`src/rtl/uart_cmd_ctrl_pkg.sv`:
```
// Shared constants for the UART command sequencer: data width, opcodes,
// response byte, error codes and FSM state encoding.
package uart_cmd_ctrl_pkg;

  localparam int unsigned DATA_W = 8;

  localparam logic [DATA_W-1:0] CMD_WR    = 8'hAA;
  localparam logic [DATA_W-1:0] CMD_RD    = 8'hBB;
  localparam logic [DATA_W-1:0] CMD_PING  = 8'hCC;
  localparam logic [DATA_W-1:0] PING_RESP = 8'h55;

  localparam logic [2:0] ERR_CMD     = 3'b001;
  localparam logic [2:0] ERR_ADDR    = 3'b010;
  localparam logic [2:0] ERR_TIMEOUT = 3'b011;
  localparam logic [2:0] ERR_OVERRUN = 3'b100;

  typedef enum logic [2:0] {
    IDLE, WR_ADDR, WR_DATA, RD_ADDR, RD_WAIT, TX_REQ, TX_ACK, TX_DONE
  } state_e;

  // States in which a new RX byte cannot be accepted.
  function automatic logic is_overrun_state(input state_e s);
    return s inside {RD_WAIT, TX_REQ, TX_ACK, TX_DONE};
  endfunction

endpackage

```
`src/rtl/uart_cmd_ctrl_if.sv`:
```
// UART RX/TX handshake and register-file port of the command sequencer.
// master = sequencer side, slave = UART pair / register file side.
interface uart_cmd_ctrl_if
  import uart_cmd_ctrl_pkg::*;
#(
  parameter int unsigned WIDTH  = DATA_W,
  parameter int unsigned ADDR_W = 4
);
  logic [WIDTH-1:0]  rx_data_in;
  logic              rx_valid_in;
  logic              tx_busy_in;
  logic [WIDTH-1:0]  tx_data_out;
  logic              tx_valid_out;
  logic [ADDR_W-1:0] rf_addr_out;
  logic              rf_wr_en_out;
  logic [WIDTH-1:0]  rf_wr_data_out;
  logic              rf_rd_en_out;
  logic [WIDTH-1:0]  rf_rd_data_in;
  logic              rf_rd_valid_in;
  logic              busy_out;
  logic              err_out;
  logic [2:0]        err_code_out;

  modport master (
    input  rx_data_in, rx_valid_in, tx_busy_in, rf_rd_data_in, rf_rd_valid_in,
    output tx_data_out, tx_valid_out, rf_addr_out, rf_wr_en_out, rf_wr_data_out,
           rf_rd_en_out, busy_out, err_out, err_code_out
  );

  modport slave (
    output rx_data_in, rx_valid_in, tx_busy_in, rf_rd_data_in, rf_rd_valid_in,
    input  tx_data_out, tx_valid_out, rf_addr_out, rf_wr_en_out, rf_wr_data_out,
           rf_rd_en_out, busy_out, err_out, err_code_out
  );
endinterface

```
`src/rtl/uart_cmd_timeout.sv`:
```
// Per-state watchdog: cleared on state entry, counts while enabled, and
// flags expiry in the cycle the count reaches TIMEOUT-1.
module uart_cmd_timeout #(
  parameter int unsigned TIMEOUT = 50000,
  parameter int unsigned TO_W    = 16
) (
  input  logic clk,
  input  logic reset,
  input  logic clear,
  input  logic enable,
  output logic expire
);
  logic [TO_W-1:0] cnt_q;

  always_ff @(posedge clk or posedge reset) begin
    if (reset)       cnt_q <= '0;
    else if (clear)  cnt_q <= '0;
    else if (enable) cnt_q <= cnt_q + 1'b1;
  end

  assign expire = enable && (cnt_q == TO_W'(TIMEOUT - 1));
endmodule

```
`src/rtl/uart_cmd_ctrl.sv`:
```
// Command sequencer: parses RX byte frames into write/read/ping commands,
// drives the register-file port and returns single-byte responses over TX.
module uart_cmd_ctrl
  import uart_cmd_ctrl_pkg::*;
#(
  parameter int unsigned WIDTH   = DATA_W,
  parameter int unsigned ADDR_W  = 4,
  parameter int unsigned TIMEOUT = 50000,
  parameter int unsigned TO_W    = 16
) (
  input logic             clk,
  input logic             reset,
  uart_cmd_ctrl_if.master bus
);
  state_e            state_q, state_d;
  logic [WIDTH-1:0]  tx_data_q, tx_data_d, wr_data_q, wr_data_d;
  logic [ADDR_W-1:0] addr_q, addr_d;
  logic [2:0]        err_code_q, err_code_d;
  logic              tx_valid_q, tx_valid_d;
  logic              wr_en_q, wr_en_d;
  logic              rd_en_q, rd_en_d;
  logic              err_q, err_d;
  logic              advance, expire, addr_bad;

  assign addr_bad = |bus.rx_data_in[WIDTH-1:ADDR_W];

  uart_cmd_timeout #(
    .TIMEOUT(TIMEOUT),
    .TO_W   (TO_W)
  ) u_timeout (
    .clk   (clk),
    .reset (reset),
    .clear (state_d != state_q),
    .enable(state_q != IDLE),
    .expire(expire)
  );

  always_comb begin
    state_d    = state_q;
    tx_data_d  = tx_data_q;
    wr_data_d  = wr_data_q;
    addr_d     = addr_q;
    err_code_d = err_code_q;
    tx_valid_d = 1'b0;
    wr_en_d    = 1'b0;
    rd_en_d    = 1'b0;
    err_d      = 1'b0;
    advance    = 1'b0;

    unique case (state_q)
      IDLE: if (bus.rx_valid_in) begin
        advance = 1'b1;
        case (bus.rx_data_in)
          CMD_WR:   state_d = WR_ADDR;
          CMD_RD:   state_d = RD_ADDR;
          CMD_PING: begin
            tx_data_d = PING_RESP;
            state_d   = TX_REQ;
          end
          default: begin
            err_d      = 1'b1;
            err_code_d = ERR_CMD;
          end
        endcase
      end
      WR_ADDR: if (bus.rx_valid_in) begin
        advance = 1'b1;
        if (addr_bad) begin
          err_d      = 1'b1;
          err_code_d = ERR_ADDR;
          state_d    = IDLE;
        end else begin
          addr_d  = bus.rx_data_in[ADDR_W-1:0];
          state_d = WR_DATA;
        end
      end
      WR_DATA: if (bus.rx_valid_in) begin
        advance   = 1'b1;
        wr_en_d   = 1'b1;
        wr_data_d = bus.rx_data_in;
        state_d   = IDLE;
      end
      RD_ADDR: if (bus.rx_valid_in) begin
        advance = 1'b1;
        if (addr_bad) begin
          err_d      = 1'b1;
          err_code_d = ERR_ADDR;
          state_d    = IDLE;
        end else begin
          addr_d  = bus.rx_data_in[ADDR_W-1:0];
          rd_en_d = 1'b1;
          state_d = RD_WAIT;
        end
      end
      RD_WAIT: if (bus.rf_rd_valid_in) begin
        advance   = 1'b1;
        tx_data_d = bus.rf_rd_data_in;
        state_d   = TX_REQ;
      end
      TX_REQ: if (!bus.tx_busy_in) begin
        advance    = 1'b1;
        tx_valid_d = 1'b1;
        state_d    = TX_ACK;
      end
      TX_ACK: if (bus.tx_busy_in) begin
        advance = 1'b1;
        state_d = TX_DONE;
      end
      TX_DONE: if (!bus.tx_busy_in) begin
        advance = 1'b1;
        state_d = IDLE;
      end
      default: state_d = IDLE;
    endcase

    // Overrun only flags; a same-cycle timeout overrides its code and the state.
    if (bus.rx_valid_in && is_overrun_state(state_q)) begin
      err_d      = 1'b1;
      err_code_d = ERR_OVERRUN;
    end
    if (expire && !advance) begin
      state_d    = IDLE;
      err_d      = 1'b1;
      err_code_d = ERR_TIMEOUT;
    end
  end

  always_ff @(posedge clk or posedge reset) begin
    if (reset) begin
      state_q    <= IDLE;
      tx_data_q  <= '0;
      wr_data_q  <= '0;
      addr_q     <= '0;
      err_code_q <= '0;
      tx_valid_q <= 1'b0;
      wr_en_q    <= 1'b0;
      rd_en_q    <= 1'b0;
      err_q      <= 1'b0;
    end else begin
      state_q    <= state_d;
      tx_data_q  <= tx_data_d;
      wr_data_q  <= wr_data_d;
      addr_q     <= addr_d;
      err_code_q <= err_code_d;
      tx_valid_q <= tx_valid_d;
      wr_en_q    <= wr_en_d;
      rd_en_q    <= rd_en_d;
      err_q      <= err_d;
    end
  end

  assign bus.tx_data_out    = tx_data_q;
  assign bus.tx_valid_out   = tx_valid_q;
  assign bus.rf_addr_out    = addr_q;
  assign bus.rf_wr_en_out   = wr_en_q;
  assign bus.rf_wr_data_out = wr_data_q;
  assign bus.rf_rd_en_out   = rd_en_q;
  assign bus.busy_out       = (state_q != IDLE);
  assign bus.err_out        = err_q;
  assign bus.err_code_out   = err_code_q;
endmodule

```
`src/flat_wrapper.sv`:
```
// flat-port wrapper written by rule: the top's interface ports become plain ports
module uart_cmd_ctrl_flat import uart_cmd_ctrl_pkg::*;
#(
  parameter int unsigned WIDTH   = DATA_W,
  parameter int unsigned ADDR_W  = 4,
  parameter int unsigned TIMEOUT = 50000,
  parameter int unsigned TO_W    = 16
)
  (clk, reset, bus_rx_data_in, bus_rx_valid_in, bus_tx_busy_in, bus_rf_rd_data_in, bus_rf_rd_valid_in, bus_tx_data_out, bus_tx_valid_out, bus_rf_addr_out, bus_rf_wr_en_out, bus_rf_wr_data_out, bus_rf_rd_en_out, bus_busy_out, bus_err_out, bus_err_code_out);
  uart_cmd_ctrl_if #(.WIDTH(WIDTH), .ADDR_W(ADDR_W)) bus_i ();
  input logic clk;
  input logic reset;
  input wire logic [$bits(bus_i.rx_data_in)-1:0] bus_rx_data_in;
  input wire logic [$bits(bus_i.rx_valid_in)-1:0] bus_rx_valid_in;
  input wire logic [$bits(bus_i.tx_busy_in)-1:0] bus_tx_busy_in;
  input wire logic [$bits(bus_i.rf_rd_data_in)-1:0] bus_rf_rd_data_in;
  input wire logic [$bits(bus_i.rf_rd_valid_in)-1:0] bus_rf_rd_valid_in;
  output wire logic [$bits(bus_i.tx_data_out)-1:0] bus_tx_data_out;
  output wire logic [$bits(bus_i.tx_valid_out)-1:0] bus_tx_valid_out;
  output wire logic [$bits(bus_i.rf_addr_out)-1:0] bus_rf_addr_out;
  output wire logic [$bits(bus_i.rf_wr_en_out)-1:0] bus_rf_wr_en_out;
  output wire logic [$bits(bus_i.rf_wr_data_out)-1:0] bus_rf_wr_data_out;
  output wire logic [$bits(bus_i.rf_rd_en_out)-1:0] bus_rf_rd_en_out;
  output wire logic [$bits(bus_i.busy_out)-1:0] bus_busy_out;
  output wire logic [$bits(bus_i.err_out)-1:0] bus_err_out;
  output wire logic [$bits(bus_i.err_code_out)-1:0] bus_err_code_out;
  assign bus_i.rx_data_in = bus_rx_data_in;
  assign bus_i.rx_valid_in = bus_rx_valid_in;
  assign bus_i.tx_busy_in = bus_tx_busy_in;
  assign bus_i.rf_rd_data_in = bus_rf_rd_data_in;
  assign bus_i.rf_rd_valid_in = bus_rf_rd_valid_in;
  assign bus_tx_data_out = bus_i.tx_data_out;
  assign bus_tx_valid_out = bus_i.tx_valid_out;
  assign bus_rf_addr_out = bus_i.rf_addr_out;
  assign bus_rf_wr_en_out = bus_i.rf_wr_en_out;
  assign bus_rf_wr_data_out = bus_i.rf_wr_data_out;
  assign bus_rf_rd_en_out = bus_i.rf_rd_en_out;
  assign bus_busy_out = bus_i.busy_out;
  assign bus_err_out = bus_i.err_out;
  assign bus_err_code_out = bus_i.err_code_out;
  uart_cmd_ctrl #(.WIDTH(WIDTH), .ADDR_W(ADDR_W), .TIMEOUT(TIMEOUT), .TO_W(TO_W)) u_core (.clk(clk), .reset(reset), .bus(bus_i));
endmodule
```
`config.mk`:
```
export PLATFORM = ihp-sg13g2
export DESIGN_NAME = uart_cmd_ctrl_flat
export DESIGN_NICKNAME = d
export VERILOG_FILES = /design/src/rtl/uart_cmd_ctrl_pkg.sv /design/src/rtl/uart_cmd_ctrl_if.sv /design/src/rtl/uart_cmd_timeout.sv /design/src/rtl/uart_cmd_ctrl.sv /design/src/flat_wrapper.sv
export SDC_FILE = /design/constraint.sdc
export NUM_CORES = 1
export LEC_CHECK = 0
export ABC_AREA = 1
export BUFFER_PORTS_ARGS = -buffer_cell sg13g2_buf_2
export CELL_PAD_IN_SITES_DETAIL_PLACEMENT = 1
export CELL_PAD_IN_SITES_GLOBAL_PLACEMENT = 1
export CORE_MARGIN = 20
export CORE_UTILIZATION = 39
export DETAILED_ROUTE_END_ITERATION = 10
export HOLD_SLACK_MARGIN = 0.03
export PLACE_DENSITY = 0.88
export SLEW_MARGIN = 0
export SYNTH_ARGS = -nofsm -noshare
export SYNTH_HDL_FRONTEND = slang
export SYNTH_SLANG_ARGS = --single-unit
```
`constraint.sdc`:
```
create_clock -name clk -period 1.6 [get_ports clk]
set_clock_uncertainty 0.2 [all_clocks]
set_input_delay 0.08 -clock clk [delete_from_list [all_inputs] [get_ports clk]]
set_output_delay 0.08 -clock clk [all_outputs]
set_load 0.01 [all_outputs]
```
`ihp-sg13g2_excerpts/config.mk`:
```
# Excerpt of ihp-sg13g2/config.mk
# The design's config.mk overrides what is set with ?=.
export DONT_USE_CELLS += \
sg13g2_lgcp_1 \
sg13g2_sighold \
sg13g2_slgcp_1 \
sg13g2_dfrbp_2
export CORE_MARGIN ?= 17.5
export PLACE_DENSITY ?= 0.65
export MIN_ROUTING_LAYER    ?= Metal2
export MAX_ROUTING_LAYER    ?= Metal5
```
`ihp-sg13g2_excerpts/tech.lef`:
```
# Excerpt of ihp-sg13g2/lef/sg13g2_tech.lef
LAYER Metal1
  TYPE ROUTING ;
  DIRECTION HORIZONTAL ;
  PITCH 0.42 ;
  WIDTH 0.16 ;
END Metal1
LAYER Metal2
  TYPE ROUTING ;
  DIRECTION VERTICAL ;
  PITCH 0.48 ;
  WIDTH 0.20 ;
END Metal2
LAYER Metal3
  TYPE ROUTING ;
  DIRECTION HORIZONTAL ;
  PITCH 0.42 ;
  WIDTH 0.20 ;
END Metal3
LAYER Metal4
  TYPE ROUTING ;
  DIRECTION VERTICAL ;
  PITCH 0.48 ;
  WIDTH 0.20 ;
END Metal4
LAYER Metal5
  TYPE ROUTING ;
  DIRECTION HORIZONTAL ;
  PITCH 0.42 ;
  WIDTH 0.20 ;
END Metal5
# Excerpt of ihp-sg13g2/lef/sg13g2_stdcell.lef
SITE CoreSite
  CLASS CORE ;
  SIZE 0.48 BY 3.78 ;
END CoreSite
```
`ihp-sg13g2_excerpts/setRC.tcl`:
```
# Excerpt of ihp-sg13g2/setRC.tcl
# kohm/um and pF/um, for estimates until the routed wires are extracted.
set_layer_rc -layer Metal2 -resistance 2.53519E-03 -capacitance 1.69121E-04
set_layer_rc -layer Metal3 -resistance 1.54329E-03 -capacitance 1.82832E-04
set_layer_rc -layer Metal4 -resistance 6.31424E-04 -capacitance 1.66454E-04
set_layer_rc -layer Metal5 -resistance 6.84051E-04 -capacitance 8.57431E-05
set_wire_rc -signal -resistance 2.07259E-03 -capacitance 1.73072E-04
set_wire_rc -clock -resistance 2.48603E-03 -capacitance 1.44812E-04
```
`ihp-sg13g2_excerpts/cells.lib`:
```
/* An excerpt, not the whole library; the values are those that the flow read. Cells: for some kinds
   of gate, the type with the most total area after synthesis of run 1. It also covers part of the
   worst setup path after layout of run 1. Some of that path's arcs have their delay table, with
   only the index points near the path's slews and loads. Other cells, attributes and tables are
   omitted. */
/* ihp-sg13g2/lib/sg13g2_stdcell_typ_1p20V_25C.lib */
library (sg13g2_stdcell_typ_1p20V_25C) {
  delay_model : table_lookup;
  capacitive_load_unit (1,pf);
  leakage_power_unit : "1pW";
  time_unit : "1ns";
  voltage_unit : "1V";
  nom_temperature : 25;
  nom_voltage : 1.2;
  operating_conditions (sg13g2_stdcell_typ_1p20V_25C) {
    process : 1;
    temperature : 25;
    voltage : 1.2;
  }
  lu_table_template (TIMING_DELAY_7x7ds1) {
    variable_1 : input_net_transition;
    variable_2 : total_output_net_capacitance;
  }
  cell (sg13g2_buf_2) {
    area : 9.072;
    pin (X) {
      direction : "output";
      function : "A";
      max_capacitance : 0.6;
      timing () {
        related_pin : "A";
        timing_sense : positive_unate;
        timing_type : combinational;
        cell_rise (TIMING_DELAY_7x7ds1) {
          index_1 ("0.0186, 0.0966");
          index_2 ("0.001, 0.0468");
          values ( \
            "0.0560683, 0.126202", \
            "0.0935084, 0.164723" \
          );
        }
      }
    }
    pin (A) {
      direction : "input";
      capacitance : 0.00261926;
    }
  }
  cell (sg13g2_dfrbpq_1) {
    area : 48.9888;
    cell_leakage_power : 510.516;
    pin (Q) {
      direction : "output";
      function : "IQ";
      max_capacitance : 0.3;
    }
    pin (CLK) {
      direction : "input";
      capacitance : 0.00276968;
    }
    pin (D) {
      direction : "input";
      capacitance : 0.00141962;
    }
    pin (RESET_B) {
      direction : "input";
      capacitance : 0.00508666;
    }
    ff (IQ,IQN) {
      clear : "RESET_B'";
      clocked_on : "CLK";
      next_state : "D";
    }
  }
  cell (sg13g2_dfrbpq_2) {
    area : 50.8032;
    pin (Q) {
      direction : "output";
      function : "IQ";
      max_capacitance : 0.6;
      timing () {
        related_pin : "CLK";
        timing_sense : non_unate;
        timing_type : rising_edge;
        cell_fall (TIMING_DELAY_7x7ds1) {
          index_1 ("0.0186, 0.0966");
          index_2 ("0.001, 0.0468");
          values ( \
            "0.166796, 0.229169", \
            "0.204373, 0.266674" \
          );
        }
      }
    }
    pin (CLK) {
      direction : "input";
      capacitance : 0.00277906;
    }
    pin (D) {
      direction : "input";
      capacitance : 0.00142328;
    }
    pin (RESET_B) {
      direction : "input";
      capacitance : 0.00513072;
    }
    ff (IQ,IQN) {
      clear : "RESET_B'";
      clocked_on : "CLK";
      next_state : "D";
    }
  }
  cell (sg13g2_inv_1) {
    area : 5.4432;
    cell_leakage_power : 63.0032;
    pin (Y) {
      direction : "output";
      function : "!(A)";
      max_capacitance : 0.3;
    }
    pin (A) {
      direction : "input";
      capacitance : 0.00286745;
    }
  }
  cell (sg13g2_nand2_1) {
    area : 7.2576;
    cell_leakage_power : 81.2456;
    pin (Y) {
      direction : "output";
      function : "!(A*B)";
      max_capacitance : 0.3;
    }
    pin (A) {
      direction : "input";
      capacitance : 0.00288593;
    }
    pin (B) {
      direction : "input";
      capacitance : 0.00297812;
    }
  }
  cell (sg13g2_nand4_1) {
    area : 10.8864;
    pin (Y) {
      direction : "output";
      function : "!(A*B*C*D)";
      max_capacitance : 0.3;
      timing () {
        related_pin : "A";
        timing_sense : negative_unate;
        timing_type : combinational;
        cell_fall (TIMING_DELAY_7x7ds1) {
          index_1 ("0.0186, 0.0966");
          index_2 ("0.001, 0.0234, 0.039");
          values ( \
            "0.0571422, 0.23621, 0.358715", \
            "0.0832838, 0.269501, 0.392465" \
          );
        }
      }
    }
    pin (A) {
      direction : "input";
      capacitance : 0.00287103;
    }
    pin (B) {
      direction : "input";
      capacitance : 0.00301034;
    }
    pin (C) {
      direction : "input";
      capacitance : 0.00302907;
    }
    pin (D) {
      direction : "input";
      capacitance : 0.00299934;
    }
  }
  cell (sg13g2_nor2_1) {
    area : 7.2576;
    cell_leakage_power : 82.9235;
    pin (Y) {
      direction : "output";
      function : "!(A+B)";
      max_capacitance : 0.3;
    }
    pin (A) {
      direction : "input";
      capacitance : 0.00304068;
    }
    pin (B) {
      direction : "input";
      capacitance : 0.00291906;
    }
  }
  cell (sg13g2_nor2_2) {
    area : 10.8864;
    pin (Y) {
      direction : "output";
      function : "!(A+B)";
      max_capacitance : 0.3;
      timing () {
        related_pin : "B";
        timing_sense : negative_unate;
        timing_type : combinational;
        cell_rise (TIMING_DELAY_7x7ds1) {
          index_1 ("0.0186, 0.0966, 0.174");
          index_2 ("0.001, 0.0234, 0.039");
          values ( \
            "0.0310609, 0.0993172, 0.144975", \
            "0.0515849, 0.133242, 0.179925", \
            "0.062146, 0.161613, 0.212425" \
          );
        }
      }
    }
    pin (A) {
      direction : "input";
      capacitance : 0.00580332;
    }
    pin (B) {
      direction : "input";
      capacitance : 0.00560432;
    }
  }
  cell (sg13g2_o21ai_1) {
    area : 9.072;
    cell_leakage_power : 126.64;
    pin (Y) {
      direction : "output";
      function : "!((A1+A2)*B1)";
      max_capacitance : 0.3;
      timing () {
        related_pin : "A1";
        timing_sense : negative_unate;
        timing_type : combinational;
        cell_fall (TIMING_DELAY_7x7ds1) {
          index_1 ("0.0186, 0.0966");
          index_2 ("0.001, 0.0234, 0.039");
          values ( \
            "0.0463427, 0.141384, 0.206096", \
            "0.0732122, 0.176555, 0.241735" \
          );
        }
      }
    }
    pin (A1) {
      direction : "input";
      capacitance : 0.00337155;
    }
    pin (A2) {
      direction : "input";
      capacitance : 0.0033406;
    }
    pin (B1) {
      direction : "input";
      capacitance : 0.00320963;
    }
  }
}
```
After elaboration in Yosys (flattened, before gate mapping)
Cells that the tools add are included.

Bits in registers: 46. Input bits: 21. Output and inout port bits: 28. Word-level logic and storage cells: 93.

$add $sub $neg: 1. Eq/ne operators: 19. Multiplexer cells: 43. Bitwise operators: 1. Reduce and logical (&&, ||, !) cells: 19.

Operator list (number): 3-bit 2-to-1 mux (16); 16-bit 2-to-1 mux (2); 8-bit equality test, second input constant (3); 8-bit 2-to-1 mux (3); 3-bit one-hot mux with 8 select lines (1); 16-bit by 1-bit adder with 16-bit output, second input constant (1); 16-bit equality test, second input constant (1); 8-bit one-hot mux with 2 select lines (1); 1-bit 2-to-1 mux (15); 3-bit equality test, second input constant (4); 3-bit one-hot mux with 3 select lines (1); 4-bit by 1-bit != test with 1-bit output, second input constant (2); 4-bit by 2-bit != test with 1-bit output, second input constant (2); 4-bit nonzero test (2); 4-bit OR reduction (2); 3-bit by 2-bit equality test with 1-bit output, second input constant (2); 3-bit one-hot mux with 2 select lines (1); 5-bit AND reduction (1); 2-bit != test, second input constant (2); 1-bit one-hot mux with 4 select lines (1); 4-bit AND reduction (1); 2-bit nonzero test (2); 2-bit OR reduction (2); 3-bit by 1-bit equality test with 1-bit output, second input constant (1); 12 further kinds (14).

Depth between registers and ports, before layout
Gate-level depths: netlist of run 1.

Word-level depth: 8. Mapped depth: 14. Gate-level depth less buffers: 13.

Cells and area by module
Synthesis of run 1 repeated with hierarchy kept, for this count alone.

Cell total of the unflattened synthesis: 280. Area total of the unflattened synthesis: 4198.5 um2.

Modules (own cells, without submodules): uart_cmd_ctrl (instances 1, cells each 183, area each 2745.2 um2, seq. area each 1469.7 um2); uart_cmd_timeout (instances 1, cells each 97, area each 1453.3 um2, seq. area each 783.8 um2).

Worst setup path after synthesis of run 1
Ideal clock, no wire load.

Kind: flip-flop to flip-flop. Start point: register u_core.state_q[0]. End point: register u_core.u_timeout.cnt_q[0]. Setup time: 0.119 ns. Arrival time: 1.248 ns. Required time: 1.281 ns. Setup slack: 0.033 ns. Stages on the path, launching flop included: 14. Path buffers: 3. Clock period less this slack: 1.567 ns. Path through: dfrbpq_1 -> buf_8 -> nor2_2 -> nand2_2 -> nor2b_2 -> nor2_1 -> nand3_1 -> buf_8 -> nand2_2 -> xnor2_1 -> nor2_2 -> buf_8 -> nand4_1 -> nand2_1.

Cells in the longest elaborated chain, start to end: 8. Elaborated cells between the ends (all ways): 29. Classes of those cells: eq/ne: 8; mux: 13; reduce/logical: 8.

RTL lines: from (decl) (line uart_cmd_ctrl.sv:15) `state_e state_q, state_d;`; from (signal assigned) (line uart_cmd_ctrl.sv:140) `state_q <= state_d;`; 3-bit by 2-bit equality test with 1-bit output, or another cell as far along (line uart_cmd_ctrl.sv:50) `unique case (state_q)`; 4-bit OR reduction (no source line) / 2-bit OR reduction (equally long branches); 1-bit one-hot mux with 4 select lines (line uart_cmd_ctrl.sv:50); 1-bit zero test (line uart_cmd_ctrl.sv:121) `if (expire && !advance) begin`; 1-bit logical AND (line uart_cmd_ctrl.sv:121); 3-bit 2-to-1 mux (line uart_cmd_ctrl.sv:121); 3-bit != test (line uart_cmd_ctrl.sv:33) `.clear (state_d != state_q),`; 16-bit 2-to-1 mux / 2-bit nonzero test (equally long branches); to (signal assigned) (line uart_cmd_timeout.sv:18) `else if (enable) cnt_q <= cnt_q + 1'b1;`; to (decl) (line uart_cmd_timeout.sv:13) `logic [TO_W-1:0] cnt_q;`.

Parallel ways exist; a longest one is shown, timed or not. A chain may end at the register's enable or synchronous reset.

Final worst setup path of run 1
Start point: register u_core.state_q[0]. End point: register u_core.u_timeout.cnt_q[4].

Same word-level chain as after synthesis.

The excerpt's cells in the synthesized netlist of run 1
Instances and area: dfrbpq_1 (number 46, total area 2253.5 um2); nand2_1 (number 56, total area 406.4 um2); o21ai_1 (number 27, total area 244.9 um2); nor2_1 (number 30, total area 217.7 um2); inv_1 (number 38, total area 206.8 um2); nand4_1 (number 19, total area 206.8 um2); nor2_2 (number 4, total area 43.5 um2); buf_2 (number 1, total area 9.1 um2); types not in the excerpt (19) (number 71, total area 836.4 um2); total (number 292, total area 4425.3 um2).

Cell delays on the worst setup path of the routed design of run 1
Loads are pin plus wire capacitance. Wire resistance can move a delay away from a plain table lookup.

Kind: flip-flop to flip-flop. Launch clock arrival: 0.2365 ns.

Arcs: dfrbpq_2 (arc CLK -> Q, edges rise -> fall, input wire delay 0.0000 ns, input slew 0.0447 ns, load capacitance 0.0244 pF, cell delay 0.2110 ns, output arrival 0.4476 ns); nor2_2 (arc B -> Y, edges fall -> rise, input wire delay 0.0003 ns, input slew 0.0499 ns, load capacitance 0.0192 pF, cell delay 0.0991 ns, output arrival 0.5469 ns); buf_1 (arc A -> X, edges rise -> rise, input wire delay 0.0001 ns, input slew 0.0975 ns, load capacitance 0.0041 pF, cell delay 0.0925 ns, output arrival 0.6395 ns); buf_2 (arc A -> X, edges rise -> rise, input wire delay 0.0000 ns, input slew 0.0294 ns, load capacitance 0.0138 pF, cell delay 0.0808 ns, output arrival 0.7203 ns); o21ai_1 (arc A1 -> Y, edges rise -> fall, input wire delay 0.0002 ns, input slew 0.0387 ns, load capacitance 0.0141 pF, cell delay 0.1100 ns, output arrival 0.8306 ns); nor2_2 (arc B -> Y, edges fall -> rise, input wire delay 0.0003 ns, input slew 0.1009 ns, load capacitance 0.0110 pF, cell delay 0.0891 ns, output arrival 0.9199 ns); nand2_2 (arc B -> Y, edges rise -> fall, input wire delay 0.0002 ns, input slew 0.0732 ns, load capacitance 0.0172 pF, cell delay 0.0885 ns, output arrival 1.0086 ns); buf_1 (arc A -> X, edges fall -> fall, input wire delay 0.0002 ns, input slew 0.0668 ns, load capacitance 0.0137 pF, cell delay 0.1047 ns, output arrival 1.1134 ns); nand3_1 (arc C -> Y, edges fall -> rise, input wire delay 0.0003 ns, input slew 0.0517 ns, load capacitance 0.0164 pF, cell delay 0.0925 ns, output arrival 1.2062 ns); nand2_2 (arc B -> Y, edges rise -> fall, input wire delay 0.0004 ns, input slew 0.0875 ns, load capacitance 0.0142 pF, cell delay 0.0864 ns, output arrival 1.2930 ns); nor2_2 (arc B -> Y, edges fall -> rise, input wire delay 0.0004 ns, input slew 0.0579 ns, load capacitance 0.0124 pF, cell delay 0.0794 ns, output arrival 1.3727 ns); buf_8 (arc A -> X, edges rise -> rise, input wire delay 0.0001 ns, input slew 0.0718 ns, load capacitance 0.0610 pF, cell delay 0.1047 ns, output arrival 1.4775 ns); buf_2 (arc A -> X, edges rise -> rise, input wire delay 0.0012 ns, input slew 0.0439 ns, load capacitance 0.0189 pF, cell delay 0.0957 ns, output arrival 1.5744 ns); nand4_1 (arc A -> Y, edges rise -> fall, input wire delay 0.0002 ns, input slew 0.0491 ns, load capacitance 0.0092 pF, cell delay 0.1337 ns, output arrival 1.7084 ns); nand2_1 (arc B -> Y, edges fall -> rise, input wire delay 0.0002 ns, input slew 0.1379 ns, load capacitance 0.0023 pF, cell delay 0.0650 ns, output arrival 1.7735 ns).

Arrival time: 1.7735 ns. Required time: 1.5275 ns. Setup slack: -0.2460 ns.

==> results of run 1 <==
[registers in the layout, summed over array words and instances (netlist names)]
name and flops:
u_core.bus.err_code_out 3, u_core.bus.err_out 1, u_core.bus.rf_addr_out 4, u_core.bus.rf_rd_en_out 1
u_core.bus.rf_wr_data_out 8, u_core.bus.rf_wr_en_out 1, u_core.bus.tx_data_out 8, u_core.bus.tx_valid_out 1
u_core.state_q 3, u_core.u_timeout.cnt_q 16
[through the flow]
step / utilization / setup WS (ns) / hold WS [ns] / instances
2_1_floorplan: - / 0.0329 / -0.0169 / 292
5_1_grt: 0.573 / -0.304 / 0.121 / 465
3_3_place_gp: 0.479 / -0.0310 / 0.0612 / 390
4_1_cts: 0.544 / -0.00539 / 0.0340 / 443
6_report: 0.573 / -0.246 / 0.105 / 465
3_5_place_dp: 0.479 / -0.156 / 0.0682 / 390
[per-layer routing]
layer | wire length (um) | track usage | up-vias | share of wire
Metal1 | - | - | 1321 | -
Metal2 | 7920 | 0.232 | 1404 | 0.54
Metal5 | 0 | 0 | - | 0
Metal4 | 1450 | 0.00258 | 0 | 0.098
Metal3 | 5440 | 0.108 | 192 | 0.37
[synthesized netlist by cell type, types with 2 or more instances]
cell type,n,share of area
nand2b_1,4,0.0082
nand4_1,19,0.047
nand2_1,56,0.092
nand2_2,8,0.020
nor3_2,3,0.011
dfrbpq_1,46,0.51
buf_8,3,0.016
nor3_1,3,0.0062
buf_4,2,0.0066
nand3_1,15,0.031
mux2_1,3,0.012
xnor2_1,10,0.033
nor2b_1,4,0.0082
xor2_1,3,0.0098
nor2_2,4,0.0098
buf_1,4,0.0066
nor2_1,30,0.049
inv_1,38,0.047
nor2b_2,2,0.0057
a21oi_1,2,0.0041
o21ai_1,27,0.055
[worst max-delay path: stages (launching register included)]
cell and delay [ns]:
dfrbpq_2 0.21, nor2_2 0.10, buf_1 0.09, buf_2 0.08, o21ai_1 0.11, nor2_2 0.09, nand2_2 0.09, buf_1 0.10
nand3_1 0.09, nand2_2 0.09, nor2_2 0.08, buf_8 0.10, buf_2 0.10, nand4_1 0.13, nand2_1 0.06
[how the worst max path moves through the flow]
| stage | endpoint | start | cells past startpoint | slack [ns] |
|---|---|---|---|---|
| 2_1_floorplan | u_core.u_timeout.cnt_q[0]$_DFFE_PP0P_ | u_core.state_q[0]$_DFF_PP0_ | 13 | 0.03 |
| 4_1_cts | u_core.u_timeout.cnt_q[7]$_DFFE_PP0P_ | u_core.state_q[0]$_DFF_PP0_ | 14 | -0.005 |
| 5_1_grt | u_core.u_timeout.cnt_q[4]$_DFFE_PP0P_ | u_core.state_q[0]$_DFF_PP0_ | 14 | -0.30 |
| 6_report | u_core.u_timeout.cnt_q[4]$_DFFE_PP0P_ | u_core.state_q[0]$_DFF_PP0_ | 14 | -0.25 |
| 3_3_place_gp | u_core.u_timeout.cnt_q[1]$_DFFE_PP0P_ | u_core.state_q[1]$_DFF_PP0_ | 12 | -0.03 |
| 3_5_place_dp | u_core.u_timeout.cnt_q[4]$_DFFE_PP0P_ | u_core.state_q[2]$_DFF_PP0_ | 12 | -0.16 |
[power groups by stage]
stage / clock (mW) / sequential (mW) / combinational, mW
3_3_place_gp: 0 / 2.07 / 1.26
6_report: 0.497 / 2.07 / 1.88
3_5_place_dp: 0 / 2.09 / 1.32
4_1_cts: 0.480 / 2.07 / 1.47
5_1_grt: 0.530 / 2.10 / 2.02
2_1_floorplan: 0 / 2.12 / 0.714
[final cells by class]
class,count,area [um2]
timing repair buffer,172,1660
inverter,39,223
sequential,46,2260
clock buffer,9,131
multi-input combinational,197,1920
clock inverter,2,10.9
fill,770,4620
[cells by family after synthesis]
family | after synthesis
and+or+nand+nor | 150
buffers and inverters | 49
DFF | 46
AOI/OAI and AO/OA | 31
xor gates and xnor gates | 13
muxes | 3
[timing repair]
action | in CTS | in global routing
hold endpoints to repair | 25 | 0
setup buffers | 23 | 28
gates cloned | 0 | 0
resized for setup | 21 | 29
pin swaps | 13 | 24
hold buffers | 19 | 0
endpoints found under the setup margin | 16 | 28
==> reports/results.txt, run 1 <==
The tools report the final wirelength as 14800 um. The run gives 9 as the pin count of the biggest net entering global routing. The flow ran to the end, but the final reports show violations.

The worst hold path class is reg -> reg. Across the VDD grid, the largest voltage drop is 10.8 mV. The routed wire length per instance was 31.8 um; the count of nets left with antenna violations after detail routing was 0. The number of maximum-capacitance violations was 0; the via count of the first global-routing pass was 2777.

The net switching component of the power is 1.42 mW, and the power consumption is 4.45 mW. The portion of total power attributed to combinational logic came out at 0.423. The tools report the tap cell instance count as 0. The tools report the worst slew margin relative to its limit as 0.901. Minimum clock period after layout: 1.85 ns. The startpoint type of the worst setup path is a register. The worst-path maximum fanout works out to 6.

The run gives 0 as the remaining routing DRC violations. No sink is reached through more buffers than the 2 on the longest clock path. The die covers 21500 um2. The run gives 0.509 as the sequential element share of the synthesized area. The tools report the latest clock arrival within the worst-skew pair as 0.24 ns.

The most common cell after layout, fill and taps aside was buf_1. The XOR/XNOR share of the synthesized area is 0.0426, and the max-fanout violation count is 0. The final period utilization came out at 1.15. The overall track demand over capacity in global routing came out at 0.0815.

The number of nets handed over by synthesis was 313. Routability-driven placement finished with a final weighted congestion of 0.491. The violation count after the first detailed-routing iteration is 315. For the count of vias placed by the detailed router, the log shows 2917. Clock tree synthesis found a total of 46 sinks.

The number of clock buffers added by TritonCTS is 9. The run gives 268 nW as the reported leakage power. Total number of nets in the final design: 486. The worst register-to-register path has a setup slack of -0.25 ns. Total negative slack: -3.30 ns. Once layout is done, the placed cells without fillers occupy 6210 um2.

Post-layout worst setup margin: -0.246 ns. The run gives 292 as the gate count of the mapped netlist. The tree is rooted in a buf_4. The share of final-layout standard cells stronger than drive strength 1 was 0.282. Once detailed placement completed, the half-perimeter wirelength came to 8010 um. The first detailed-routing pass took 4 iterations. The total overflow left after global routing is 0. The internal power of the cells totals 3.03 mW. The count of port buffers added during placement was 48; the number of warning messages in the yosys log was 1. The share of cell area taken by muxes after synthesis was 0.0123; the net switching fraction of the power was 0.320.

The worst hold path terminates at u_core.bus.rf_wr_data_out[6]$_DFFE_PP0P_. For the number of antenna cells inserted, the log shows 0. The run gives 0 as the hold violation count in the final report. Setup repair after global routing could not meet its margin everywhere. Top-level port count: 49. The data required time at the worst endpoint was 1.53 ns; the cell area after placement was 5190 um2.

The library cells used most frequently in the layout, excluding fill and tap cells, are buf_1, buf_2, nand2_1. Compared with the post-synthesis result, the final layout area differs by 40.3%. The startpoint identified for the worst hold timing path is u_core.bus.rf_wr_data_out[6]$_DFFE_PP0P_.

Dividing total power by cell area gives a power density of 718 nW/um2. For this run, the leading register cell type out of synthesis is dfrbpq_1. The synthesized-area fraction occupied by ao, oa, aoi and oai cells was 0.0648. For the number of distinct library cell variants in the gate-level netlist after synthesis, the log shows 27. The final reports fail on negative setup slack.

The critical path in this run is classified as reg -> reg. By area, the combinational part of the netlist is dominated by simple AND/OR/NAND/NOR gates. The initial antenna violation count was 0. Clock-pin slew was measured on the worst setup and hold paths at 0.05 ns. The die is 147 um wide.

The max-slew violation count came out at 0. The synthesized-area fraction occupied by and/or/nand/nor cells was 0.292. The run gives 542 MHz as the upper clock frequency limit. The height of the chip works out to 147 um. Counting flops and latches in the post-synthesis netlist gives 46. The endpoint identified for the worst register-to-register timing path is u_core.u_timeout.cnt_q[4]$_DFFE_PP0P_.

The first global-routing pass estimated 19500 um of wire. Counting cells, the worst reg-to-reg path comes to 14. For the effective utilization at floorplan, the log shows 0.409. Area of the core: 10800 um2. Data arrives at the worst endpoint at 1.77 ns. CTS built an H-tree with a depth of 3.

The portion of total power attributed to the clock network is 0.112. The share of power burned in registers was 0.465; the final-report setup violation count was 18. The actual slew at the worst max-slew pin is 0.248 ns.

Number of cells traversed by the worst hold path: 2. The floorplan has 27 rows. The via density per instance is 6.27. TritonCTS built the clock tree.

Each instance of the synthesized netlist takes up on average 15.2 um2. The run gives 4430 um2 as the synthesized cell area. STA classifies the critical path endpoint as a register. The startpoint of the most critical register-to-register path was u_core.state_q[0]$_DFF_PP0_.
Power figures use the tool's default switching activity.
==> inputs of run 2 (changes only) <==
--- a/config.mk
+++ b/config.mk
@@ -10,10 +10,10 @@
 export CELL_PAD_IN_SITES_DETAIL_PLACEMENT = 1
 export CELL_PAD_IN_SITES_GLOBAL_PLACEMENT = 1
 export CORE_MARGIN = 20
-export CORE_UTILIZATION = 39
+export CORE_UTILIZATION = 44
 export DETAILED_ROUTE_END_ITERATION = 10
 export HOLD_SLACK_MARGIN = 0.03
-export PLACE_DENSITY = 0.88
+export PLACE_DENSITY = 0.93
 export SLEW_MARGIN = 0
 export SYNTH_ARGS = -nofsm -noshare
 export SYNTH_HDL_FRONTEND = slang
==> constraint.sdc (replaced) <==
create_clock -name clk -period 2 [get_ports clk]
set_clock_uncertainty 0.2 [all_clocks]
set_input_delay 0.1 -clock clk [delete_from_list [all_inputs] [get_ports clk]]
set_output_delay 0.1 -clock clk [all_outputs]
set_load 0.01 [all_outputs]
==> run 2 against run 1 <==
  * The flow now finishes without violations
  * First-iteration DRC count down 57%
  * Routed wire length down 29%
  * Sequential share of layout area up 5.7 points
  * Critical path depth unchanged
  * Cell count down 18%
  * Via count down 22%
  * Critical path type is now in -> reg
  * Combinational power down 47%
  * Die area down 8.3%
  * Global-route usage down 0.84 points
  * Sequential power down 20%
  * Register-to-register slack better by 0.37 ns
==> reports/results.txt, run 2 (same netlist as run 1, synthesis figures left out) <==
The tap cell instance count was 0 (unchanged). For the data required time at the worst endpoint, the log shows 1.91 ns (+0.38 ns). For the worst slew margin relative to its limit, the log shows 0.900 (about the same). The library cell used most frequently in the layout, excluding fill and tap cells, is nand2_1.

For the sequential cell area, the log shows 2250 um2 (-0.40%). For the CTS H-tree depth, the log shows 3 (unchanged). After detailed routing, no signal wire sits above Metal5. The floorplan row count was 25 (-7.4%); the clock transition at the register clock pins on the worst setup and hold paths after CTS was 0.05 ns (about the same). The final period utilization was 0.949; the count of vias placed by the detailed router was 2287 (-22%). The number of standard cells in the final layout excluding fillers is 383 (-18%), and the count of nets left with antenna violations after detail routing is 0 (unchanged).

The run gives 2.10 mW (-31%) as the internal power summed over all cells. In this run the worst hold path is classified as reg -> reg. For the area used by multi-input combinational logic, the log shows 1820 um2 (-5.2%). The routed wire length per instance was 27.4 um (-14%).

The tools report the initial antenna violation count as 0 (unchanged). The class of the most critical setup path was in -> reg. TritonCTS built the clock tree.

The run gives 0 (-18) as the final-report setup violation count. The run gives 6110 um (-23%) as the wire length on Metal2. The worst reg-to-reg setup slack is 0.12 ns (+0.37 ns), and the Metal3 routed wirelength is 3970 um (-27%). Root buffer cell: buf_4.

The cell area power density was 565 nW/um2 (-21%). The number of cells traversed by the worst hold path is 2 (unchanged). The height of the chip was 140 um (-4.3%); the global-route congestion overflow total was 0 (unchanged).

The startpoint of the most critical register-to-register path was u_core.state_q[0]$_DFF_PP0_. The number of buffers created by CTS is 9 (unchanged), and the global-route wire length before repair is 15900 um (-19%). The net switching fraction of the power is 0.307 (-0.0125), and the hold violation count in the final report is 0 (unchanged).

u_core.u_timeout.cnt_q holds more flip-flops than any other register. The path with the worst hold slack has its endpoint at u_core.bus.err_code_out[2]$_DFFE_PP0P_. For the total number of nets in the final design, the log shows 404 (-17%). The area of the core is 9430 um2 (-13%), and the max-fanout violation count is 0 (unchanged). The maximum number of buffers from clock root to sink is 2 (unchanged).

Full die area: 19700 um2 (-8.3%). The run gives 49 (unchanged) as the top-level port count. The worst register-to-register path ends at u_core.u_timeout.cnt_q[7]$_DFFE_PP0P_. The share of final-layout standard cells stronger than drive strength 1 is 0.211 (-0.0702), and the share of power burned in registers is 0.550 (+0.085).

The startpoint identified for the worst hold timing path is u_core.bus.err_code_out[2]$_DFFE_PP0P_. The tools report the portion of total power attributed to the clock network as 0.124 (+0.012). The remaining routing DRC violations is 0 (unchanged), and the worst-path maximum fanout is 7 (+1). For the final wirelength, the log shows 10500 um (-29%). From synthesis to final layout, the design area changed by 21.0%. The run finished with clean final reports. The chip width was 140 um (-4.3%); the via count of the first global-routing pass was 2326 (-16%). The tools report the power consumption as 3.03 mW (-32%). The minimum clock period after layout works out to 1.90 ns. For the max-slew violation count, the log shows 0 (unchanged). The logs give 0 (unchanged) for the number of antenna cells inserted and 7320 um (-8.5%) for the total half-perimeter wirelength after legalization and detailed placement. The library cells used most frequently in the layout, excluding fill and tap cells, are nand2_1, buf_2, dfrbpq_1. The via density per instance was 5.97 (-4.8%); the path depth of the worst reg2reg path was 11 (-3). For the violation count after the first detailed-routing iteration, the log shows 134 (-57%).

The tools report the total iterations of the first detailed-routing run as 4 (unchanged). The number of flip-flops in the largest register was 16 (unchanged); the critical path data arrival time was 1.81 ns (+0.04 ns). The reported leakage power is 237 nW (-11%). Static timing analysis puts the maximum clock frequency at 527 MHz. The number of maximum-capacitance violations is 0 (unchanged), and the worst hold-check slack is 0.0978 ns (-0.00700 ns). The actual slew at the worst max-slew pin came out at 0.250 ns (+0.00199 ns). The type of destination of the critical path is a register. The net switching component of the power came out at 0.929 mW (-35%). The worst setup path is launched from a primary input. The overall track demand over capacity in global routing is 0.0731 (-0.00844), and the placer's final routability congestion estimate is 0.505 (+2.9%). The total of fill cells in the finished design was 680 (-12%); the count of port buffers added during placement was 48 (unchanged).

Pin count of the biggest net entering global routing: 9 (unchanged). Number of sinks driven by the clock tree: 46 (unchanged). The peak supply drop is 4.41 mV (-59%). For the count of placed standard cells including taps, the log shows 352 (-9.7%). The tools report the routed length on Metal4 as 388 um (-73%). The logs give 0.326 (-0.097) for the portion of total power attributed to combinational logic and 0.23 ns (about the same) for the latest clock arrival within the worst-skew pair. The run gives 0.469 (+0.0603) as the effective utilization at floorplan.
run 2: changes by cell type in the layout (fill, tap and decap cells not counted), sizes merged:
cell / previous run / this run
buf: 162 / 80
run 2: timing repair:
| action | in CTS | in global routing |
|---|---|---|
| setup buffers | 0 | 1 |
| setup endpoints to repair | 0 | 9 |
| resized for setup | 0 | 4 |
| endpoints found under the hold margin | 24 | 0 |
| hold buffers | 19 | 0 |
run 2: metal layers:
metal,GRT usage,vias up
Metal5,0,-
Metal4,0.000713,2
Metal3,0.0941,54
Metal2,0.213,1075
Metal1,-,1156
run 2: through the flow:
| step | setup WS (ns) | setup TNS, ns | area [um2] | utilization |
|---|---|---|---|---|
| 2_1_floorplan | 0.433 | 0 | 4430 | - |
| 3_3_place_gp | 0.205 | 0 | 4890 | 0.518 |
| 3_5_place_dp | 0.136 | 0 | 4890 | 0.518 |
| 4_1_cts | 0.0769 | 0 | 5340 | 0.566 |
| 5_1_grt | -0.0135 | -0.0220 | 5350 | 0.567 |
| 6_report | 0.103 | 0 | 5350 | 0.567 |
run 2: how the worst max path moves through the flow:
stage                                                from                                     to  slack [ns]  cells after the start
finish                                    bus_rx_valid_in  u_core.u_timeout.cnt_q[4]$_DFFE_PP0P_        0.10                     14
global route                  u_core.state_q[2]$_DFF_PP0_  u_core.u_timeout.cnt_q[2]$_DFFE_PP0P_       -0.01                     11
CTS                           u_core.state_q[2]$_DFF_PP0_  u_core.u_timeout.cnt_q[2]$_DFFE_PP0P_        0.08                     11
detailed placement  u_core.u_timeout.cnt_q[1]$_DFFE_PP0P_  u_core.u_timeout.cnt_q[7]$_DFFE_PP0P_        0.14                     11
global placement              u_core.state_q[1]$_DFF_PP0_  u_core.u_timeout.cnt_q[1]$_DFFE_PP0P_        0.21                     11
floorplan                     u_core.state_q[0]$_DFF_PP0_  u_core.u_timeout.cnt_q[0]$_DFFE_PP0P_        0.43                     13
run 2: cell type report:
| cell class | count | share of cell area |
|---|---|---|
| sequential | 46 | 0.421 |
| multi-input combinational | 197 | 0.340 |
| timing repair buffer | 90 | 0.173 |
| inverter | 39 | 0.0400 |
| clock buffer | 9 | 0.0244 |
| clock inverter | 2 | 0.00203 |
run 2: critical path, cell delays in order:
cell	delay, ns
dlygate4sd3_1	0.34
buf_2	0.11
inv_1	0.11
nor2_1	0.11
nand2_1	0.08
nor3_1	0.17
nor2b_1	0.08
nand2_2	0.05
nand2_2	0.06
xnor2_1	0.12
nor2_2	0.13
buf_2	0.15
nand4_1	0.13
nand2_1	0.07
run 2: power by group through the flow:
stage | registers [mW] | clock network, mW | logic (mW)
after global placement | 1.67 | 0 | 0.880
after global routing | 1.68 | 0.414 | 1.08
after detailed placement | 1.68 | 0 | 0.924
after CTS | 1.67 | 0.382 | 0.957
final | 1.66 | 0.374 | 0.988
after floorplan | 1.69 | 0 | 0.571
==> inputs of run 3 (changes only) <==
--- a/config.mk
+++ b/config.mk
@@ -10,11 +10,12 @@
 export CELL_PAD_IN_SITES_DETAIL_PLACEMENT = 1
 export CELL_PAD_IN_SITES_GLOBAL_PLACEMENT = 1
 export CORE_MARGIN = 20
-export CORE_UTILIZATION = 44
+export CORE_UTILIZATION = 43
 export DETAILED_ROUTE_END_ITERATION = 10
 export HOLD_SLACK_MARGIN = 0.03
-export PLACE_DENSITY = 0.93
+export PLACE_DENSITY = 0.92
 export SLEW_MARGIN = 0
 export SYNTH_ARGS = -nofsm -noshare
 export SYNTH_HDL_FRONTEND = slang
+export SYNTH_HIERARCHICAL = 1
 export SYNTH_SLANG_ARGS = --single-unit
==> run 3 against run 2 <==
  * Critical endpoint is now u_core/u_timeout/cnt_q[6]$_DFFE_PP0P_
  * First-iteration DRC count down 3.7%
  * Sequential share of layout area is 1.9 points higher
  * Non-clock buffer count down 10
  * Fmax rose by 2.5%
  * Worst setup slack improved by 0.047 ns
  * Final area fell by 4.2%
  * Critical path depth shrank 1
  * Cell count down 4.2%
  * Global-route usage increased by 0.49 points
  * Sequential power shrank 5%
==> reports/results.txt, run 3 <==
The run finished with clean final reports. The logs give 642 (-5.6%) for the total of fill cells in the finished design and 0.894 (-0.00658) for the worst slew margin relative to its limit. The logs give 0 (unchanged) for the final-report setup violation count and 0 (unchanged) for the global-route congestion overflow total. The tools report the maximum number of buffers from clock root to sink as 2 (unchanged). The logs give 0 (unchanged) for the hold violation count in the final report and 0 (unchanged) for the number of antenna cells inserted.

Count of nets left with antenna violations after detail routing: 0 (unchanged). The height of the chip works out to 139 um (-1.1%). Counting stages on the worst path, the most repeated cell is nand2_1. The reported leakage power was 248 nW (+4.6%). Share of final-layout standard cells stronger than drive strength 1: 0.232 (+0.0201). Setup repair after global routing left no endpoint under its margin. The top-level port count was 49 (unchanged); the peak supply drop was 3.64 mV (-17%). The portion of synthesized cell area occupied by the leading cell type was 0.537 (+0.0275).

The global-route wire length before repair was 16400 um (+3.3%). Walking the worst path, the cells encountered are nor2_2 -> nand2_1 -> nand2_1 -> nor3_1 -> nand2_1 -> a21oi_1 -> nand2b_2 -> nand2_1 -> nand2_1 -> nand2_1 -> nand3_1 -> buf_2 -> nor3_1. The register with the most flip-flops in the final layout is u_core/u_timeout/cnt_q. The top cell type by total area after synthesis is dfrbpq_1. The synthesized-area fraction occupied by ao, oa, aoi and oai cells was 0.0821 (+0.0173).

The library cell used most frequently in the layout, excluding fill and tap cells, is nand2_1. The share of cell area taken by muxes after synthesis works out to 0.0130 (+0.000664). The full die area is 19300 um2 (-2.1%), and the worst-path maximum fanout is 8 (+1). The final wirelength was 10800 um (+3.0%); the actual slew at the worst max-slew pin was 0.266 ns (+0.0165 ns). In the layout the commonest cells are nand2_1, buf_2, dfrbpq_1. For the sequential cell area, the log shows 2260 um2 (+0.16%). The logs give 9 (unchanged) for the number of buffers created by CTS and 129 (-3.7%) for the violation count after the first detailed-routing iteration. Cell area power density: 499 nW/um2 (-12%). The run gives 4420 um (+11%) as the Metal3 routed wirelength. Gate count of the mapped netlist: 280 (-4.1%). Cell class contributing the biggest share of worst-path delay: simple AND/OR/NAND/NOR gates. The via density per instance was 6.08 (+1.8%). The final period utilization came out at 0.925 (-0.0233). TritonCTS built the clock tree.

The latest clock arrival within the worst-skew pair was 0.24 ns (about the same); the area used by multi-input combinational logic was 1630 um2 (-10%). For the tap cell instance count, the log shows 0 (unchanged). The count of port buffers added during placement was 48 (unchanged).

The critical path data arrival time is 1.75 ns (-0.06 ns). After synthesis, the most frequently instantiated cells are nand2_1, dfrbpq_1, inv_1, nor2_1, o21ai_1. The upper clock frequency limit is 540 MHz (+2.5%). For the total number of nets in the final design, the log shows 388 (-4.0%).

For the wire length on Metal2, the log shows 5880 um (-3.7%). Type of destination of the critical path: a register. The run gives 0.0780 (+0.00493) as the overall track demand over capacity in global routing. The number of sinks driven by the clock tree came out at 46 (unchanged). Number of distinct library cell variants in the gate-level netlist after synthesis: 25 (-7.4%). STA classifies the critical path startpoint as a register. The tools report the sequential element share of the synthesized area as 0.537 (+0.0275). In this run the clock root is driven by a buf_4. The synthesized net count was 301 (-3.8%); the signed area change from the synthesized netlist to the final layout was 22.2%. The data required time at the worst endpoint came out at 1.90 ns (about the same).

The total iterations of the first detailed-routing run was 4 (unchanged); the max-slew violation count was 0 (unchanged). Per-instance average area after synthesis: 15.0 um2 (-1.1%). The tools report the synthesized cell area as 4200 um2 (-5.1%). The largest individual stage delay along the critical path comes from the cell dfrbpq_1. The minimum clock period after layout came out at 1.85 ns (-0.0466 ns). The run gives 0 (unchanged) as the remaining routing DRC violations.

The most used flip-flop cell after synthesis is dfrbpq_1. The via count of the first global-routing pass is 2275 (-2.2%). The number of flip-flops in the largest register came out at 16 (unchanged). The worst setup path is of the reg -> reg kind. Worst hold path class: reg -> reg. Number of warning messages in the yosys log: 5 (+4). By area the synthesized netlist is led by dfrbpq_1, nand2_1, o21ai_1, inv_1, nor2_1. The count of vias placed by the detailed router is 2231 (-2.4%). Largest family of logic cells by synthesized area: simple AND/OR/NAND/NOR gates. The CTS H-tree depth is 3 (unchanged), and the routed length on Metal4 is 492 um (+27%). The floorplan row count was 25 (unchanged).

Register bit total from synthesis: 46 (unchanged). The initial antenna violation count is 0 (unchanged), and the chip width is 139 um (-1.1%). The run gives 9 (unchanged) as the pin count of the biggest net entering global routing. The buffers plus inverters on the worst setup path was 1 (-3).

The clock transition at the register clock pins on the worst setup and hold paths after CTS was 0.05 ns (about the same); the total half-perimeter wirelength after legalization and detailed placement was 7050 um (-3.8%). The area of the core came out at 9300 um2 (-1.4%). The routed wire length per instance was 29.4 um (+7.5%); the synthesized-area fraction occupied by and/or/nand/nor cells was 0.290 (-0.00154). The max-fanout violation count came out at 0 (unchanged).

The most used standard cell by instance count after synthesis is nand2_1. The tools report the total negative slack as 0 ns (unchanged). The tools report the worst hold-check slack as 0.107 ns (+0.00872 ns). The run gives 0 (unchanged) as the number of maximum-capacitance violations. The delay contributed by the slowest stage of the critical path was 0.25 ns (-0.09 ns); the XOR/XNOR share of the synthesized area was 0.00346 (-0.0392). Placer's final routability congestion estimate: 0.504 (-0.24%). The tools report the effective utilization at floorplan as 0.452 (-0.0175).
run 3: cell count changes in the layout (fill, tap and decap cells not counted), moves of 3 or more:
| cell | before | now |
|---|---|---|
| xnor2_1 | 10 | 1 |
| nor2_1 | 30 | 27 |
| nor2b_1 | 4 | 9 |
| a21oi_1 | 2 | 8 |
| buf_2 | 54 | 49 |
| nand2_1 | 56 | 53 |
| xor2_1 | 3 | 0 |
| nor3_1 | 3 | 15 |
| nand4_1 | 19 | 3 |
| inv_2 | 1 | 5 |
| buf_1 | 17 | 12 |
| nor2_2 | 4 | 8 |
run 3: kinds of logic after synthesis:
family,count (synthesis)
muxes,3
AOI/OAI and AO/OA,37
buffers and inverters,48
xor gates and xnor gates,1
DFF,46
and+or+nand+nor,145
run 3: worst reg2reg max path, stage by stage, from the launching register on:
cell and delay [ns]:
dfrbpq_1 0.25, nor2_2 0.10, nand2_1 0.07, nand2_1 0.08, nor3_1 0.11, nand2_1 0.07
a21oi_1 0.09, nand2b_2 0.14, nand2_1 0.09, nand2_1 0.06, nand2_1 0.04, nand3_1 0.14
buf_2 0.16, nor3_1 0.12
run 3: power breakdown:
part	internal (mW)	total (mW)	switching [mW]
Clock	0.169	0.389	0.220
Sequential	1.50	1.58	0.0842
Combinational	0.244	0.587	0.343
Total	1.91	2.56	0.647
run 3: final timing paths:
kind | startpoint | cells past startpoint | slack, ns | to
min in group asynchronous | reset | 3 | 0.37 | u_core/u_timeout/cnt_q[9]$_DFFE_PP0P_
setup / recovery | u_core/state_q[1]$_DFF_PP0_ | 13 | 0.15 | u_core/u_timeout/cnt_q[6]$_DFFE_PP0P_
hold / removal | u_core/bus.err_code_out[0]$_DFFE_PP0P_ | 2 | 0.11 | u_core/bus.err_code_out[0]$_DFFE_PP0P_
max in group asynchronous | reset | 5 | 0.69 | u_core/bus.tx_data_out[3]$_DFFE_PP0P_
setup reg to reg | u_core/state_q[1]$_DFF_PP0_ | 13 | 0.15 | u_core/u_timeout/cnt_q[6]$_DFFE_PP0P_
hold reg to reg | u_core/bus.err_code_out[0]$_DFFE_PP0P_ | 2 | 0.11 | u_core/bus.err_code_out[0]$_DFFE_PP0P_
run 3: per-stage QoR:
| stage | cells | cell area (um2) | setup slack (ns) | utilization | power (mW) |
|---|---|---|---|---|---|
| after detailed placement | 336 | 4660 | 0.0764 | 0.501 | 2.13 |
| after floorplan | 280 | 4200 | 0.200 | - | 1.88 |
| after CTS | 366 | 5110 | 0.0588 | 0.550 | 2.52 |
| after global placement | 336 | 4660 | 0.179 | 0.501 | 2.09 |
| after global routing | 367 | 5130 | 0.00745 | 0.552 | 2.66 |
| final | 367 | 5130 | 0.149 | 0.552 | 2.56 |
run 3: final cells by class:
cell class / instances / area share
multi-input cells: 186 / 0.319
repair buffers: 80 / 0.164
flip-flops and latches: 46 / 0.440
inverters: 44 / 0.0495
clock inverters: 2 / 0.00212
clock buffers: 9 / 0.0255
run 3: routing by layer:
metal / GRT usage / vias up / part of all wire
Metal1: - / 1100 / -
Metal2: 0.212 / 1065 / 0.55
Metal3: 0.111 / 66 / 0.41
Metal4: 0.00217 / 0 / 0.046
Metal5: 0 / - / 0
run 3: what timing repair did:
| item | CTS | global route |
|---|---|---|
| resized for setup | 0 | 5 |
| endpoints found under the hold margin | 30 | 0 |
| setup endpoints to repair | 0 | 15 |
| setup buffers | 0 | 1 |
| hold buffers | 19 | 0 |
